$ cat src/rtl/aes_chain_sequencer.sv
// aes_chain_sequencer: drives an AES_Composite_enc core through a chain of
// encryptions C0 = AES(K, P), Ci = AES(K, Ci-1). The key is loaded once per
// job. Each ciphertext is fed back as the next plaintext, and the final
// ciphertext is returned to the host with a start/done handshake. A watchdog
// bounds the time spent waiting on the core in any single wait state.
module aes_chain_sequencer #(
  parameter int ITER_W  = 16,
  parameter int TIMEOUT = 4095,
  parameter int TO_W    = 12
) (
  input  logic              CLK,
  input  logic              RST,
  input  logic              START,
  input  logic [127:0]      KEY,
  input  logic [127:0]      PT,
  input  logic [ITER_W-1:0] NITER,
  output logic              BUSY,
  output logic              DONE,
  output logic              ERR,
  output logic [127:0]      RESULT,
  output logic [ITER_W-1:0] ITER_CNT,
  output logic              core_RSTn,
  output logic              core_EN,
  output logic [127:0]      core_Kin,
  output logic [127:0]      core_Din,
  output logic              core_Krdy,
  output logic              core_Drdy,
  input  logic              core_Kvld,
  input  logic              core_Dvld,
  input  logic              core_BSY,
  input  logic [127:0]      core_Dout
);

  typedef enum logic [2:0] {
    S_IDLE  = 3'd0,
    S_KLOAD = 3'd1,
    S_KWAIT = 3'd2,
    S_DLOAD = 3'd3,
    S_DWAIT = 3'd4
  } state_t;

  state_t            state_reg;
  logic [ITER_W-1:0] target_reg;
  logic [TO_W-1:0]   wd_reg;

  // Incremented watchdog value; expiry is declared when this count of
  // cycles in the current wait state reaches TIMEOUT.
  logic [TO_W-1:0]   wd_next;
  logic              wd_expire;
  logic [ITER_W-1:0] iter_next;
  logic              last_iter;

  assign wd_next   = wd_reg + 1'b1;
  assign wd_expire = (wd_next == TO_W'(TIMEOUT));
  assign iter_next = ITER_CNT + 1'b1;
  assign last_iter = (iter_next == target_reg);

  // Core reset follows the host reset, delayed by one register stage.
  always_ff @(posedge CLK) begin
    core_RSTn <= ~RST;
  end

  // Job sequencer: state, strobes, watchdog, counters and host outputs.
  always_ff @(posedge CLK) begin
    if (RST) begin
      state_reg  <= S_IDLE;
      target_reg <= '0;
      wd_reg     <= '0;
      BUSY       <= 1'b0;
      DONE       <= 1'b0;
      ERR        <= 1'b0;
      RESULT     <= '0;
      ITER_CNT   <= '0;
      core_EN    <= 1'b0;
      core_Kin   <= '0;
      core_Din   <= '0;
      core_Krdy  <= 1'b0;
      core_Drdy  <= 1'b0;
    end else begin
      // Pulsed outputs default low; they are raised for a single cycle below.
      DONE      <= 1'b0;
      ERR       <= 1'b0;
      core_Krdy <= 1'b0;
      core_Drdy <= 1'b0;

      case (state_reg)
        S_IDLE: begin
          if (START) begin
            core_Kin   <= KEY;
            core_Din   <= PT;
            // A request for zero encryptions still performs one.
            target_reg <= (NITER == '0) ? ITER_W'(1) : NITER;
            ITER_CNT   <= '0;
            wd_reg     <= '0;
            // Krdy is raised together with the move to KLOAD so it is
            // visible one cycle after START.
            core_Krdy  <= 1'b1;
            BUSY       <= 1'b1;
            core_EN    <= 1'b1;
            state_reg  <= S_KLOAD;
          end
        end

        S_KLOAD: begin
          wd_reg    <= '0;
          state_reg <= S_KWAIT;
        end

        S_KWAIT: begin
          if (core_Kvld) begin
            wd_reg    <= '0;
            state_reg <= S_DLOAD;
          end else if (wd_expire) begin
            wd_reg    <= '0;
            ERR       <= 1'b1;
            BUSY      <= 1'b0;
            core_EN   <= 1'b0;
            state_reg <= S_IDLE;
          end else begin
            wd_reg <= wd_next;
          end
        end

        S_DLOAD: begin
          if (!core_BSY) begin
            // Drdy is high during the first DWAIT cycle.
            core_Drdy <= 1'b1;
            wd_reg    <= '0;
            state_reg <= S_DWAIT;
          end else if (wd_expire) begin
            wd_reg    <= '0;
            ERR       <= 1'b1;
            BUSY      <= 1'b0;
            core_EN   <= 1'b0;
            state_reg <= S_IDLE;
          end else begin
            wd_reg <= wd_next;
          end
        end

        S_DWAIT: begin
          // A ciphertext arriving on the expiry cycle is still accepted.
          if (core_Dvld) begin
            core_Din <= core_Dout;
            ITER_CNT <= iter_next;
            wd_reg   <= '0;
            if (last_iter) begin
              RESULT    <= core_Dout;
              DONE      <= 1'b1;
              BUSY      <= 1'b0;
              core_EN   <= 1'b0;
              state_reg <= S_IDLE;
            end else begin
              state_reg <= S_DLOAD;
            end
          end else if (wd_expire) begin
            wd_reg    <= '0;
            ERR       <= 1'b1;
            BUSY      <= 1'b0;
            core_EN   <= 1'b0;
            state_reg <= S_IDLE;
          end else begin
            wd_reg <= wd_next;
          end
        end

        default: begin
          wd_reg    <= '0;
          BUSY      <= 1'b0;
          core_EN   <= 1'b0;
          state_reg <= S_IDLE;
        end
      endcase
    end
  end

endmodule

$ cat config.mk
export PLATFORM = ihp-sg13g2
export DESIGN_NAME = aes_chain_sequencer
export DESIGN_NICKNAME = d
export VERILOG_FILES = /design/src/rtl/aes_chain_sequencer.sv
export SDC_FILE = /design/constraint.sdc
export NUM_CORES = 1
export LEC_CHECK = 0
export BUFFER_PORTS_ARGS = -buffer_cell sg13g2_buf_2
export CORE_ASPECT_RATIO = 0.9
export CORE_MARGIN = 17
export CORE_UTILIZATION = 56
export DETAILED_ROUTE_END_ITERATION = 10
export GPL_TIMING_DRIVEN = 0
export PLACE_DENSITY = 0.88
export SKIP_CTS_REPAIR_TIMING = 1
export SYNTH_ARGS = -nofsm -noshare
export SYNTH_HDL_FRONTEND = slang
export SYNTH_SLANG_ARGS = --single-unit
$ cat constraint.sdc
create_clock -name CLK -period 3 [get_ports CLK]
set_clock_uncertainty 0.15 [all_clocks]
set_input_delay 0.9 -clock CLK [delete_from_list [all_inputs] [get_ports CLK]]
set_output_delay 0.9 -clock CLK [all_outputs]
set_load 0.1 [all_outputs]
# ---- Yosys cells after proc, flatten, opt, wreduce, memory -nomap -nowiden
# Cells that the tools add are included.
dict set report totals {
  wordCells 83
  rom_bits 0
  n_memories 0
  mem_bits_rw 0
  latch_bits 0
  ff_bits 438
  out_inout_bits 407
  in_bits 406
}
dict set report classes {
  shift 0
  addsub 2
  muxes 40
  bitwise 6
  mul 0
  n_lt_le_gt_ge 0
  n_eq_ne 11
  n_div 0
  n_reduce_logical 10
}
# op n
set op_table {}
lappend op_table {{$mux 128} 2}
lappend op_table {{$pmux 128 s2} 1}
lappend op_table {{$mux 12} 5}
lappend op_table {{$mux 16} 3}
lappend op_table {{$pmux 12 s4} 1}
lappend op_table {{$pmux 16 s2} 1}
lappend op_table {{$mux 1} 17}
lappend op_table {{$add 16x1->16 const B} 1}
lappend op_table {{$eq 16x16->1} 1}
lappend op_table {{$logic_not 16->1} 1}
lappend op_table {{$mux 3} 5}
lappend op_table {{$pmux 3 s5} 1}
lappend op_table {{$add 12x1->12 const B} 1}
lappend op_table {{$eq 12x12->1 const B} 1}
lappend op_table {{$pmux 1 s5} 2}
lappend op_table {{$ne 2x2->1 const B} 4}
lappend op_table {{$eq 3x2->1 const B} 2}
lappend op_table {{$not 1->1} 6}
lappend op_table {{$reduce_and 3->1} 2}
lappend op_table {{$reduce_and 5->1} 1}
lappend op_table {{$reduce_or 2->1} 2}
lappend op_table {{$eq 3x1->1 const B} 1}
lappend op_table {{$eq 3x3->1 const B} 1}
lappend op_table {{$logic_not 3->1} 1}
lappend op_table {{other kinds (6)} 6}

# ---- Longest topological paths before layout
# Gate-level depths: netlist of run 1.
dict set report depth {
  word_depth 5
  depth_mapped 13
  depth_no_buf 7
}

# ---- Least setup slack after synthesis of run 1
# Ideal clock, no wire load.
dict set report synth_timing {
  kind {flip-flop to flip-flop}
  start {reg ITER_CNT[9]}
  end {reg RESULT[49]}
  path_stages_with_launch 13
  t_required_ns 2.724
  arrival_time_ns 1.952
  setup_time_ns 0.126
  n_path_buf 5
  slack_ns 0.771
  synth_period_minus_slack_ns 2.229
  cell_sequence {dfrbpq_1 > buf_4 > nand4_1 > buf_4 > nor4_2 > mux2_1 > nor3_1 > or4_1 > buf_4 > buf_8 > buf_4 > o21ai_1 > a21oi_1}
}
dict set report synth_via {
  elab_chain_cells 3
}
# element line
set synth_rtl {}
lappend synth_rtl {{from (decl)} 21} ;# output logic [ITER_W-1:0] ITER_CNT,
lappend synth_rtl {{from (signal assigned)} 145} ;# ITER_CNT <= iter_next;
lappend synth_rtl {{$add 16x1->16} 55} ;# assign iter_next = ITER_CNT + 1'b1;
lappend synth_rtl {{$eq 16x16->1} 56} ;# assign last_iter = (iter_next == target_reg);
lappend synth_rtl {{$reduce_and 3->1 (no line)} -}
lappend synth_rtl {{to (signal assigned)} 148} ;# RESULT <= core_Dout;
lappend synth_rtl {{to (decl)} 20} ;# output logic [127:0] RESULT,
# No other way between the ends.
# A chain may end at the register's enable or synchronous reset.

# ---- Worst setup path in the final report of run 1
dict set report layout_timing {
  start {reg ITER_CNT[5]}
  end {reg RESULT[100]}
}
# Same word-level chain as after synthesis.

==> results of run 1 <==
## cell families after synthesis
logic type      after synthesis
compound gates              594
xor+xnor                     19
buf+inv                     283
flops                       438
mux                           3
other cells                   1
simple gates                997
## worst min-delay path, stage by stage (launching register included)
cell,delay [ns]
dfrbpq_1,0.17
nand2_1,0.03
a21oi_1,0.05
## worst paths after layout
kind	to	slack, ns	cells after the start
max	RESULT[100]	0.15	18
min	core_Kin[127]	0.15	2
max reg2reg	RESULT[100]	0.15	18
min reg2reg	core_Kin[127]	0.15	2
## per-layer routing
metal / share of wire (%) / GRT usage [%] / vias up
Metal1: - / - / 11200
Metal2: 46 / 43.4 / 11200
Metal3: 44 / 27.9 / 1634
Metal4: 9.3 / 1.85 / 44
Metal5: 0.43 / 0.184 / -
## layout by cell type, fill, tap and decap left out, drive strengths merged, types with 138 or more instances in the layout
cell type	n
tiehi	438
nor2	179
nand2	310
a21oi	291
and2	138
nor3	151
dfrbpq	438
o21ai	153
buf	1368
nand3	148
## area by class of cell
type                            instances  area [µm²]
Timing Repair Buffer                 1035        9000
Multi-Input combinational cell       1613       14800
Inverter                               15        81.6
Tie cell                              438        3180
Clock inverter                          1        7.26
Clock buffer                           65        2950
Fill cell                            2662       14100
Buffer                                268        2920
Sequential cell                       438       21500
## metrics by stage
step / instances / TNS, ns
global route: 3873 / -0.0132
detailed placement: 3800 / -13.63
CTS: 3866 / -15.28
global placement: 3584 / 0
finish: 3873 / 0
floorplan: 2772 / 0
## power groups by stage
stage / clock network [mW] / logic, mW / registers, mW
6_report: 4.86 / 2.79 / 8.49
5_1_grt: 5.04 / 2.91 / 8.51
4_1_cts: 4.84 / 2.73 / 8.49
3_5_place_dp: 0 / 2.72 / 8.54
3_3_place_gp: 0 / 2.56 / 8.53
2_1_floorplan: 0 / 0.731 / 9.65
==> run summary, run 1 <==
crit-path max cell delay: 0.20 ns
Peak supply drop: 7670 µV
synth top area cells: dfrbpq_1, a21oi_1, nand2_1, a221oi_1, o21ai_1
combinational fraction of design power: 17.3%
P&R area growth vs syn: 38.6%
CP Data Arrival Time: 2.84 ns
critical path class: reg -> reg
clk root buf: buf_16
Reg power frac: 52.6%
Slew Viols, Final: 0
Critical Path Start Type: flop
CTS Buf Count: 64
top cells by instance count after synthesis: dfrbpq_1, nand2_1, a21oi_1, buf_1, nor2_1
Initial DRT Pass Iterations: 5
gr ovfl total: 0
Crit path max-delay family: buffers and inverters
clock-pin slew on the worst setup and hold paths: 0.03 ns
Hold WS: 0.146 ns
sw power: 3.92 mW
Final Hold Fails: 0
Syn Inst Count: 2335
number of port buffers: 812
CP bufs+invs: 11
Clock Power Share: 30.1%
Ant. Diodes: 0
Post-synth top flop: dfrbpq_1
crit path launch: ITER_CNT[5]
Worst-Skew Late Latency: 0.28 ns
Design Power: 16.1 mW
largest family of logic cells by synthesized area: simple AND/OR/NAND/NOR gates
Routed WL: 129 mm
Post-DRT Antenna Nets: 0
largest registers: RESULT (128), core_Din (128), core_Kin (128)
H-tree depth: 3
GR Util All Layers: 17.9%
Metal3 WL post-DR: 56.5 mm
crit path capture type: flop
post-route cell area: 54400 µm²
DRC viols: 0
PwrDens: 296 nW/µm²
Critical Path RT: 2.99 ns
CTS Sinks: 438
layout cell share with drive strength beyond 1: 25.2%
Syn Std Cell Area: 39300 µm²
Internal Power: 12.2 mW
Sw Share: 24.3%
Top-Level Pins: 813
Clock Tree Buf Depth: 3
WL/cell: 33.2 µm
cell mode on critical path: buf_2
tap cells: 0
dpl hpwl: 107 mm
worst min path class: reg -> reg
Yosys reg bits: 438
Simple-Gate Fraction of Synth Area: 21.2%
Final WS setup: 0.151 ns
DIE WIDTH: 313 µm
fin crit period: 2.85 ns
fin nets: 4279
Leak: 1310 nW
Die ar.: 89400 µm²
routed wl Metal4: 11.9 mm
synth warn: 1
hold path start: core_Kin[127]
Compound-Gate Fraction of Synth Area: 15.7%
Metal2 WL: 59.6 mm
Netlist cell types: 33
Slew @ Worst Pin: 0.386 ns
gpl congestion: 0.631
DR iter-0 viols: 2378
Place WS: -0.257 ns
Row Count: 65
CTS tree: built
fmax: 351 MHz
worst relative slew slack: 84.6%
first-pass GRT wire length: 182 mm
pin count of the biggest net entering global routing: 9
Post-Syn Area per Cell: 16.8 µm²
post-synthesis mux area share: 0.139%
crit path cell chain: buf_8 > buf_1 > nand2_1 > buf_2 > buf_2 > nor3_2 > buf_4 > mux2_1 > nand4_1 > buf_2 > nor4_2 > buf_2 > buf_8 > buf_4 > buf_8 > buf_1 > nand3_1 > a21oi_1
post-placement cell area: 51400 µm²
xor/xnor share of the synthesized area: 0.702%
outcome: finished, final reports clean
post-synth top area share: 54.6%
CP max stage cell: dfrbpq_1
Max-cap violations: 0
initial antenna violation count: 1
Seq/Total Area, Yosys: 54.6%
Crit Path Max Fanout: 8
max-fanout violation count: 0
Via Count: 24000
Finished Core Util: 79.5%
core area: 68500 µm²
period utilisation layout: 95.0%
most common cell in the netlist: dfrbpq_1
vias in the first global route: 22700
initial core utilization: 57.3%
Vias per Instance: 6.21
reg-to-reg critical path startpoint: ITER_CNT[5]
die outline height: 285 µm
Setup violations, final: 0
Yosys top cell by area: dfrbpq_1
(Power assumes the default switching activity.)
==> run 2: changes to the inputs <==
--- a/config.mk
+++ b/config.mk
@@ -5,13 +5,14 @@
 export SDC_FILE = /design/constraint.sdc
 export NUM_CORES = 1
 export LEC_CHECK = 0
+export ABC_AREA = 1
 export BUFFER_PORTS_ARGS = -buffer_cell sg13g2_buf_2
 export CORE_ASPECT_RATIO = 0.9
 export CORE_MARGIN = 17
 export CORE_UTILIZATION = 56
 export DETAILED_ROUTE_END_ITERATION = 10
 export GPL_TIMING_DRIVEN = 0
-export PLACE_DENSITY = 0.88
+export PLACE_DENSITY = 0.89
 export SKIP_CTS_REPAIR_TIMING = 1
 export SYNTH_ARGS = -nofsm -noshare
 export SYNTH_HDL_FRONTEND = slang
==> run 2 against run 1 <==
Against the previous run:
- fmax decreased by 3.0%
- critical path depth increased by 4
- clock-buffer cell count unchanged
- register-to-register slack got worse by 0.09 ns
- synthesized cell count is 4.6% lower
- via count fell by 4.5%
- clock power rose by 2%
- sequential power is 14% higher
- power is 30% higher
- non-clock buffer count fell by 112
- die area is 0.89% lower
==> run summary, run 2 <==
initial antenna violation count: 0 (was 1)
Critical Path RT: 2.99 ns (about the same)
Yosys reg bits: 438 (unchanged)
H-tree depth: 3 (unchanged)
Post-Syn Area per Cell: 17.5 µm² (was 16.8 µm²)
Via Count: 22900 (was 24000)
layout cell share with drive strength beyond 1: 34.8% (was 25.2%)
most common cell in the netlist: dfrbpq_1 (unchanged)
Seq/Total Area, Yosys: 55.2% (was 54.6%)
post-synthesis mux area share: 0% (was 0.139%)
final cell count without fillers: 3738 (was 3873)
reg-to-reg critical path startpoint: ITER_CNT[0] (was ITER_CNT[5])
crit path launch: ITER_CNT[0] (was ITER_CNT[5])
Worst-Skew Late Latency: 0.29 ns (was 0.28 ns)
outcome: finished, final reports clean (unchanged)
number of port buffers: 811 (was 812)
Row Count: 65 (unchanged)
crit path cell chain: buf_8 > nand3_1 > buf_4 > nor3_2 > nand4_1 > buf_2 > nor3_2 > nand3_1 > nor3_2 > nand3_1 > nand2_2 > nand2_2 > nand2_2 > nand3_1 > nor2b_2 > buf_8 > buf_16 > buf_16 > buf_16 > buf_8 > nor2_2 > nor3_2 (was buf_8 > buf_1 > nand2_1 > buf_2 > buf_2 > nor3_2 > buf_4 > mux2_1 > nand4_1 > buf_2 > nor4_2 > buf_2 > buf_8 > buf_4 > buf_8 > buf_1 > nand3_1 > a21oi_1)
CTS Buf Count: 64 (unchanged)
PwrDens: 385 nW/µm² (was 296 nW/µm²)
Leak: 1350 nW (was 1310 nW)
cell total after placement: 3641 (was 3800)
DRC viols: 0 (unchanged)
GR peak layer: Metal2 (unchanged)
die outline height: 284 µm (was 285 µm)
most common cell after layout, fill and taps aside: buf_2 (unchanged)
Setup TNS Final: 0 ns (unchanged)
Final Hold Fails: 0 (unchanged)
fin nets: 4144 (was 4279)
Syn Inst Count: 2228 (was 2335)
first-pass GRT wire length: 189 mm (was 182 mm)
initial core utilization: 57.1% (was 57.3%)
Syn Std Cell Area: 38900 µm² (was 39300 µm²)
WL/cell: 37.1 µm (was 33.2 µm)
P&R area growth vs syn: 40.3% (was 38.6%)
Vias per Instance: 6.14 (was 6.21)
Routed WL: 139 mm (was 129 mm)
xor/xnor share of the synthesized area: 0.709% (was 0.702%)
clock-pin slew on the worst setup and hold paths: 0.03 ns (about the same)
Metal4 global-route usage: 2.49% (was 1.85%)
top cells by instance count after synthesis: dfrbpq_1, a21oi_1, o21ai_1, nor2_2, inv_1 (was dfrbpq_1, nand2_1, a21oi_1, buf_1, nor2_1)
worst relative slew slack: 85.3% (was 84.6%)
pin count of the biggest net entering global routing: 9 (unchanged)
fin crit period: 2.94 ns (was 2.85 ns)
Die ar.: 88600 µm² (was 89400 µm²)
gr ovfl total: 0 (unchanged)
CTS Sinks: 438 (unchanged)
gpl congestion: 0.771 (was 0.631)
Compound-Gate Fraction of Synth Area: 16.5% (was 15.7%)
tap cells: 0 (unchanged)
post-route cell area: 54600 µm² (was 54400 µm²)
Max-cap violations: 0 (unchanged)
Top-Level Pins: 813 (unchanged)
dpl hpwl: 111 mm (was 107 mm)
Finished Core Util: 80.1% (was 79.5%)
hold path start: wd_reg[3] (was core_Kin[127])
DIE WIDTH: 312 µm (was 313 µm)
Slew @ Worst Pin: 0.369 ns (was 0.386 ns)
Final WS setup: 0.0647 ns (was 0.151 ns)
vias in the first global route: 21700 (was 22700)
Peak supply drop: 7750 µV (was 7670 µV)
Slew Viols, Final: 0 (unchanged)
Place WS: -0.647 ns (was -0.257 ns)
Ant. Diodes: 0 (unchanged)
Critical Path Start Type: flop (unchanged)
Setup violations, final: 0 (unchanged)
Post-synth top flop: dfrbpq_1 (unchanged)
clk root buf: buf_16 (unchanged)
Initial DRT Pass Iterations: 7 (was 5)
period utilisation layout: 97.8% (was 95.0%)
Metal3 Track Usage GR: 29.3% (was 27.9%)
post-placement cell area: 50600 µm² (was 51400 µm²)
synth top area cells: dfrbpq_1, a21oi_1, o21ai_1, nor2_2, nor3_2 (was dfrbpq_1, a21oi_1, nand2_1, a221oi_1, o21ai_1)
Crit Path Max Fanout: 8 (unchanged)
critical path class: reg -> reg (unchanged)
CTS tree: built (unchanged)
synth warn: 1 (unchanged)
core area: 68200 µm² (was 68500 µm²)
Yosys top cell by area: dfrbpq_1 (unchanged)
fmax: 341 MHz (was 351 MHz)
DR iter-0 viols: 2528 (was 2378)
Metal2 GRT Util: 46.1% (was 43.4%)
max-fanout violation count: 0 (unchanged)
R2R Setup Slk: 0.06 ns (was 0.15 ns)
most frequent cells in the layout: buf_2, tiehi, dfrbpq_1, a21oi_1, buf_1 (was buf_2, dfrbpq_1, tiehi, buf_1, nand2_1)
worst min path class: reg -> reg (unchanged)
GR Util All Layers: 19.0% (was 17.9%)
crit-path max cell delay: 0.22 ns (was 0.20 ns)
CP max stage cell: nand3_1 (was dfrbpq_1)
RSZ-0062 raised after global routing: yes
Clock Tree Buf Depth: 3 (unchanged)
crit path capture type: flop (unchanged)
largest registers: RESULT (128), core_Din (128), core_Kin (128) (unchanged)
Fill cells: 2467 (was 2662)
Simple-Gate Fraction of Synth Area: 18.6% (was 21.2%)
post-synth top area share: 55.2% (was 54.6%)
CP Data Arrival Time: 2.93 ns (was 2.84 ns)
Post-DRT Antenna Nets: 0 (unchanged)
largest family of logic cells by synthesized area: simple AND/OR/NAND/NOR gates (unchanged)
Netlist cell types: 30 (was 33)
run 2: cell types whose count changed after synthesis, moves of 127 or more:
cell	change
nand2_1	-238
nor2_2	+212
inv_1	+178
and2_1	-137
nand3_1	-133
a221oi_1	-129
nor3_1	-129
a21oi_1	+127
run 2: final timing paths:
| check | cells after the start | to |
|---|---|---|
| worst max-delay path | 22 | RESULT[104] |
| worst min-delay path | 2 | wd_reg[3] |
| worst max register to register | 22 | RESULT[104] |
| worst min register to register | 2 | wd_reg[3] |
run 2: through the flow:
stage	total power, mW	hold WS [ns]
floorplan	14.0	0.120
detailed placement	15.9	0.132
global placement	15.6	0.129
global route	21.4	0.152
CTS	20.8	0.139
finish	21.0	0.140
run 2: layer usage:
layer / vias to the layer above / routed length [µm]
Metal2: 11000 / 65500
Metal4: 26 / 13400
Metal3: 1612 / 59300
Metal5: - / 333
Metal1: 10300 / -
run 2: kinds of logic (layout without fill, tap and decap cells):
kind of cell    after synthesis  count (layout)
compound gates              705             705
xor+xnor                     19              19
buf+inv                     378            1451
flops                       438             438
other cells                   1             438
simple gates                687             687
run 2: where the power goes:
part           internal, mW  total [mW]  switching, mW
logic                  1.23        6.38           5.15
clock network          3.15        4.94           1.79
registers              9.28        9.70          0.417
total                  13.7        21.0           7.35
run 2: layout make-up:
cell class	instances	area, µm²	area share, %
Clock inverter	1	7.26	0.0133
Clock buffer	65	2950	5.40
Buffer	183	2400	4.40
Timing Repair Buffer	1008	9570	17.5
Sequential cell	438	21500	39.3
Multi-Input combinational cell	1411	13900	25.6
Tie cell	438	3180	5.82
Inverter	194	1070	1.96
run 2: worst max-delay path, delay by kind of cell (launching register included):
family / cells / cell delay (ns)
buffers and inverters: 8 / 0.76
DFF: 1 / 0.19
and+or+nand+nor: 14 / 1.69
==> run 3: changes to the inputs <==
==> constraint.sdc (replaced) <==
create_clock -name CLK -period 3 [get_ports CLK]
set_clock_uncertainty 0.15 [all_clocks]
set_input_delay 0.15 -clock CLK [delete_from_list [all_inputs] [get_ports CLK]]
set_output_delay 0.15 -clock CLK [all_outputs]
set_load 0.1 [all_outputs]
==> run 3 against run 2 <==
Against the previous run:
- the flow now finishes with violations (hold timing, setup timing)
- sequential share of layout area is 4.3 points lower
- clock-buffer cell count did not move
- critical endpoint is now RESULT[95]
- global-route usage is the same
- largest cell class unchanged
- via count increased by 28%
- fmax down 5.3%
- sequential power up 1%
- register-to-register slack got worse by 0.16 ns
- setup slack worse by 0.16 ns
- first-iteration DRC count up 82%
==> run summary, run 3 (synthesis gave the netlist of run 2 again) <==
GR Util All Layers: 19.0% (unchanged)
crit-path max cell delay: 0.26 ns (was 0.22 ns)
initial core utilization: 57.1% (unchanged)
Top-Level Pins: 813 (unchanged)
Peak supply drop: 8570 µV (was 7750 µV)
P&R area growth vs syn: 57.7% (was 40.3%)
reg-to-reg critical path startpoint: ITER_CNT[0] (unchanged)
CP max stage cell: nand3_1 (unchanged)
gr ovfl total: 0 (unchanged)
layout cell share with drive strength beyond 1: 31.3% (was 34.8%)
worst min path class: in -> reg (was reg -> reg)
CTS Sinks: 438 (unchanged)
fin nets: 4555 (was 4144)
Hold EP: RESULT[22] (was wd_reg[3])
CTS Buf Count: 64 (unchanged)
Final Hold Fails: 1 (was 0)
Worst Hold Depth: 3 (was 2)
fin crit period: 3.10 ns (was 2.94 ns)
Crit path max-delay family: simple AND/OR/NAND/NOR gates (unchanged)
max-fanout violation count: 0 (unchanged)
WL/cell: 45.8 µm (was 37.1 µm)
first-pass GRT wire length: 189 mm (unchanged)
Die ar.: 88600 µm² (unchanged)
cell mode on critical path: nand3_1
worst relative slew slack: 82.9% (was 85.3%)
Via Count: 29400 (was 22900)
clock-pin slew on the worst setup and hold paths: 0.03 ns (about the same)
failing checks: hold timing, setup timing
crit path capture type: flop (unchanged)
H-tree depth: 3 (unchanged)
Hold WS: -0.0295 ns (was 0.140 ns)
Slew Viols, Final: 0 (unchanged)
fmax: 323 MHz (was 341 MHz)
WP depth: 22 (unchanged)
DRC viols: 0 (unchanged)
clk root buf: buf_16 (unchanged)
most frequent cells in the layout: buf_2, tiehi, dfrbpq_1, a21oi_1, dlygate4sd3_1 (was buf_2, tiehi, dfrbpq_1, a21oi_1, buf_1)
Setup violations, final: 104 (was 0)
number of port buffers: 811 (unchanged)
routed wl Metal4: 39.2 mm (was 13.4 mm)
CTS tree: built (unchanged)
Critical Path Start Type: flop (unchanged)
Row Count: 65 (unchanged)
Routed WL: 190 mm (was 139 mm)
PwrDens: 361 nW/µm² (was 385 nW/µm²)
gpl congestion: 0.771 (unchanged)
die outline height: 284 µm (unchanged)
initial antenna violation count: 0 (unchanged)
critical path class: reg -> reg (unchanged)
crit path cell chain: buf_8 > nand3_1 > buf_4 > nor3_2 > nand4_1 > buf_2 > nor3_2 > nand3_1 > nand2_1 > nand3_1 > nand2_1 > nand3_1 > nor2b_1 > nand3_1 > nor2b_2 > buf_8 > buf_16 > buf_16 > buf_16 > buf_16 > nor2_2 > nor3_2 (was buf_8 > nand3_1 > buf_4 > nor3_2 > nand4_1 > buf_2 > nor3_2 > nand3_1 > nor3_2 > nand3_1 > nand2_2 > nand2_2 > nand2_2 > nand3_1 > nor2b_2 > buf_8 > buf_16 > buf_16 > buf_16 > buf_8 > nor2_2 > nor3_2)
R2R Setup Slk: -0.1 ns (was 0.06 ns)
CP Data Arrival Time: 3.08 ns (was 2.93 ns)
most common cell after layout, fill and taps aside: buf_2 (unchanged)
hold path start: core_Dout[22] (was wd_reg[3])
dpl hpwl: 111 mm (unchanged)
Metal3 WL post-DR: 70.0 mm (was 59.3 mm)
Metal2 WL: 78.2 mm (was 65.5 mm)
DR iter-0 viols: 4613 (was 2528)
Finished Core Util: 90.0% (was 80.1%)
CP bufs+invs: 8 (unchanged)
Initial DRT Pass Iterations: 5 (was 7)
Vias per Instance: 7.09 (was 6.14)
RR Endpoint: RESULT[95] (was RESULT[104])
DIE WIDTH: 312 µm (unchanged)
Leak: 1180 nW (was 1350 nW)
Max-cap violations: 0 (unchanged)
largest registers: RESULT (128), core_Din (128), core_Kin (128) (unchanged)
tap cells: 0 (unchanged)
core area: 68200 µm² (unchanged)
Clock Tree Buf Depth: 3 (unchanged)
Final WS setup: -0.0983 ns (was 0.0647 ns)
outcome: finished with violations (was finished, final reports clean)
vias in the first global route: 21700 (unchanged)
Ant. Diodes: 0 (unchanged)
Place WS: -0.647 ns (unchanged)
RSZ-0062 raised after global routing: yes (unchanged)
Post-DRT Antenna Nets: 0 (unchanged)
Slew @ Worst Pin: 0.430 ns (was 0.369 ns)
period utilisation layout: 103% (was 97.8%)
Critical Path RT: 2.98 ns (was 2.99 ns)
Worst R2R Path Depth: 22 (unchanged)
pin count of the biggest net entering global routing: 9 (unchanged)
Crit Path Max Fanout: 8 (unchanged)
Worst-Skew Late Latency: 0.29 ns (about the same)
## run 3: changes by cell type in the layout (fill, tap and decap cells not counted), sizes merged
cell,previous run,this run
dlygate4sd3,0,412
buf,1254,1253
## run 3: worst max-delay path by stage
stage / from / slack [ns] / to
floorplan: ITER_CNT[1] / 0.36 / RESULT[74]
CTS: ITER_CNT[1] / -0.68 / RESULT[15]
global placement: ITER_CNT[1] / 0.49 / RESULT[123]
detailed placement: ITER_CNT[1] / -0.65 / RESULT[22]
finish: ITER_CNT[0] / -0.1 / RESULT[95]
global route: ITER_CNT[0] / -0.32 / RESULT[11]
## run 3: report_power, final
part / total [mW] / switching, mW / internal, mW
Sequential: 9.84 / 0.565 / 9.28
Clock: 5.13 / 1.98 / 3.16
Combinational: 7.15 / 5.62 / 1.52
## run 3: layout make-up
type | count | area [µm²]
fill | 1514 | 6840
tie | 438 | 3180
clock inverter | 1 | 7.26
clock buffer | 65 | 2950
multi-input combinational | 1411 | 13900
buffer | 183 | 2400
sequential | 438 | 21500
timing repair buffer | 1419 | 16300
inverter | 194 | 1070
## run 3: stage by stage
step | area [µm²] | setup TNS [ns] | power [mW] | hold WS, ns | instances
final | 61300 | -3.16 | 22.1 | -0.0295 | 4149
after detailed placement | 50600 | -48.56 | 15.9 | 0.132 | 3641
after global placement | 49400 | 0 | 15.6 | 0.129 | 3476
after CTS | 53600 | -52.33 | 20.8 | -0.182 | 3707
after floorplan | 42100 | 0 | 14.0 | 0.0581 | 2665
after global routing | 61300 | -29.99 | 22.3 | -0.0809 | 4149
## run 3: worst min-delay path, cell delays in order
cell and delay (ns):
buf_2 0.08, nor2_2 0.08, nor3_2 0.06
## run 3: routing by layer
metal / up-vias / part of all wire (%) / global-route usage (%)
Metal2: 13900 / 41 / 46.1
Metal4: 311 / 21 / 2.49
Metal3: 4079 / 37 / 29.3
Metal5: - / 1.4 / 0.134
Metal1: 11100 / - / -
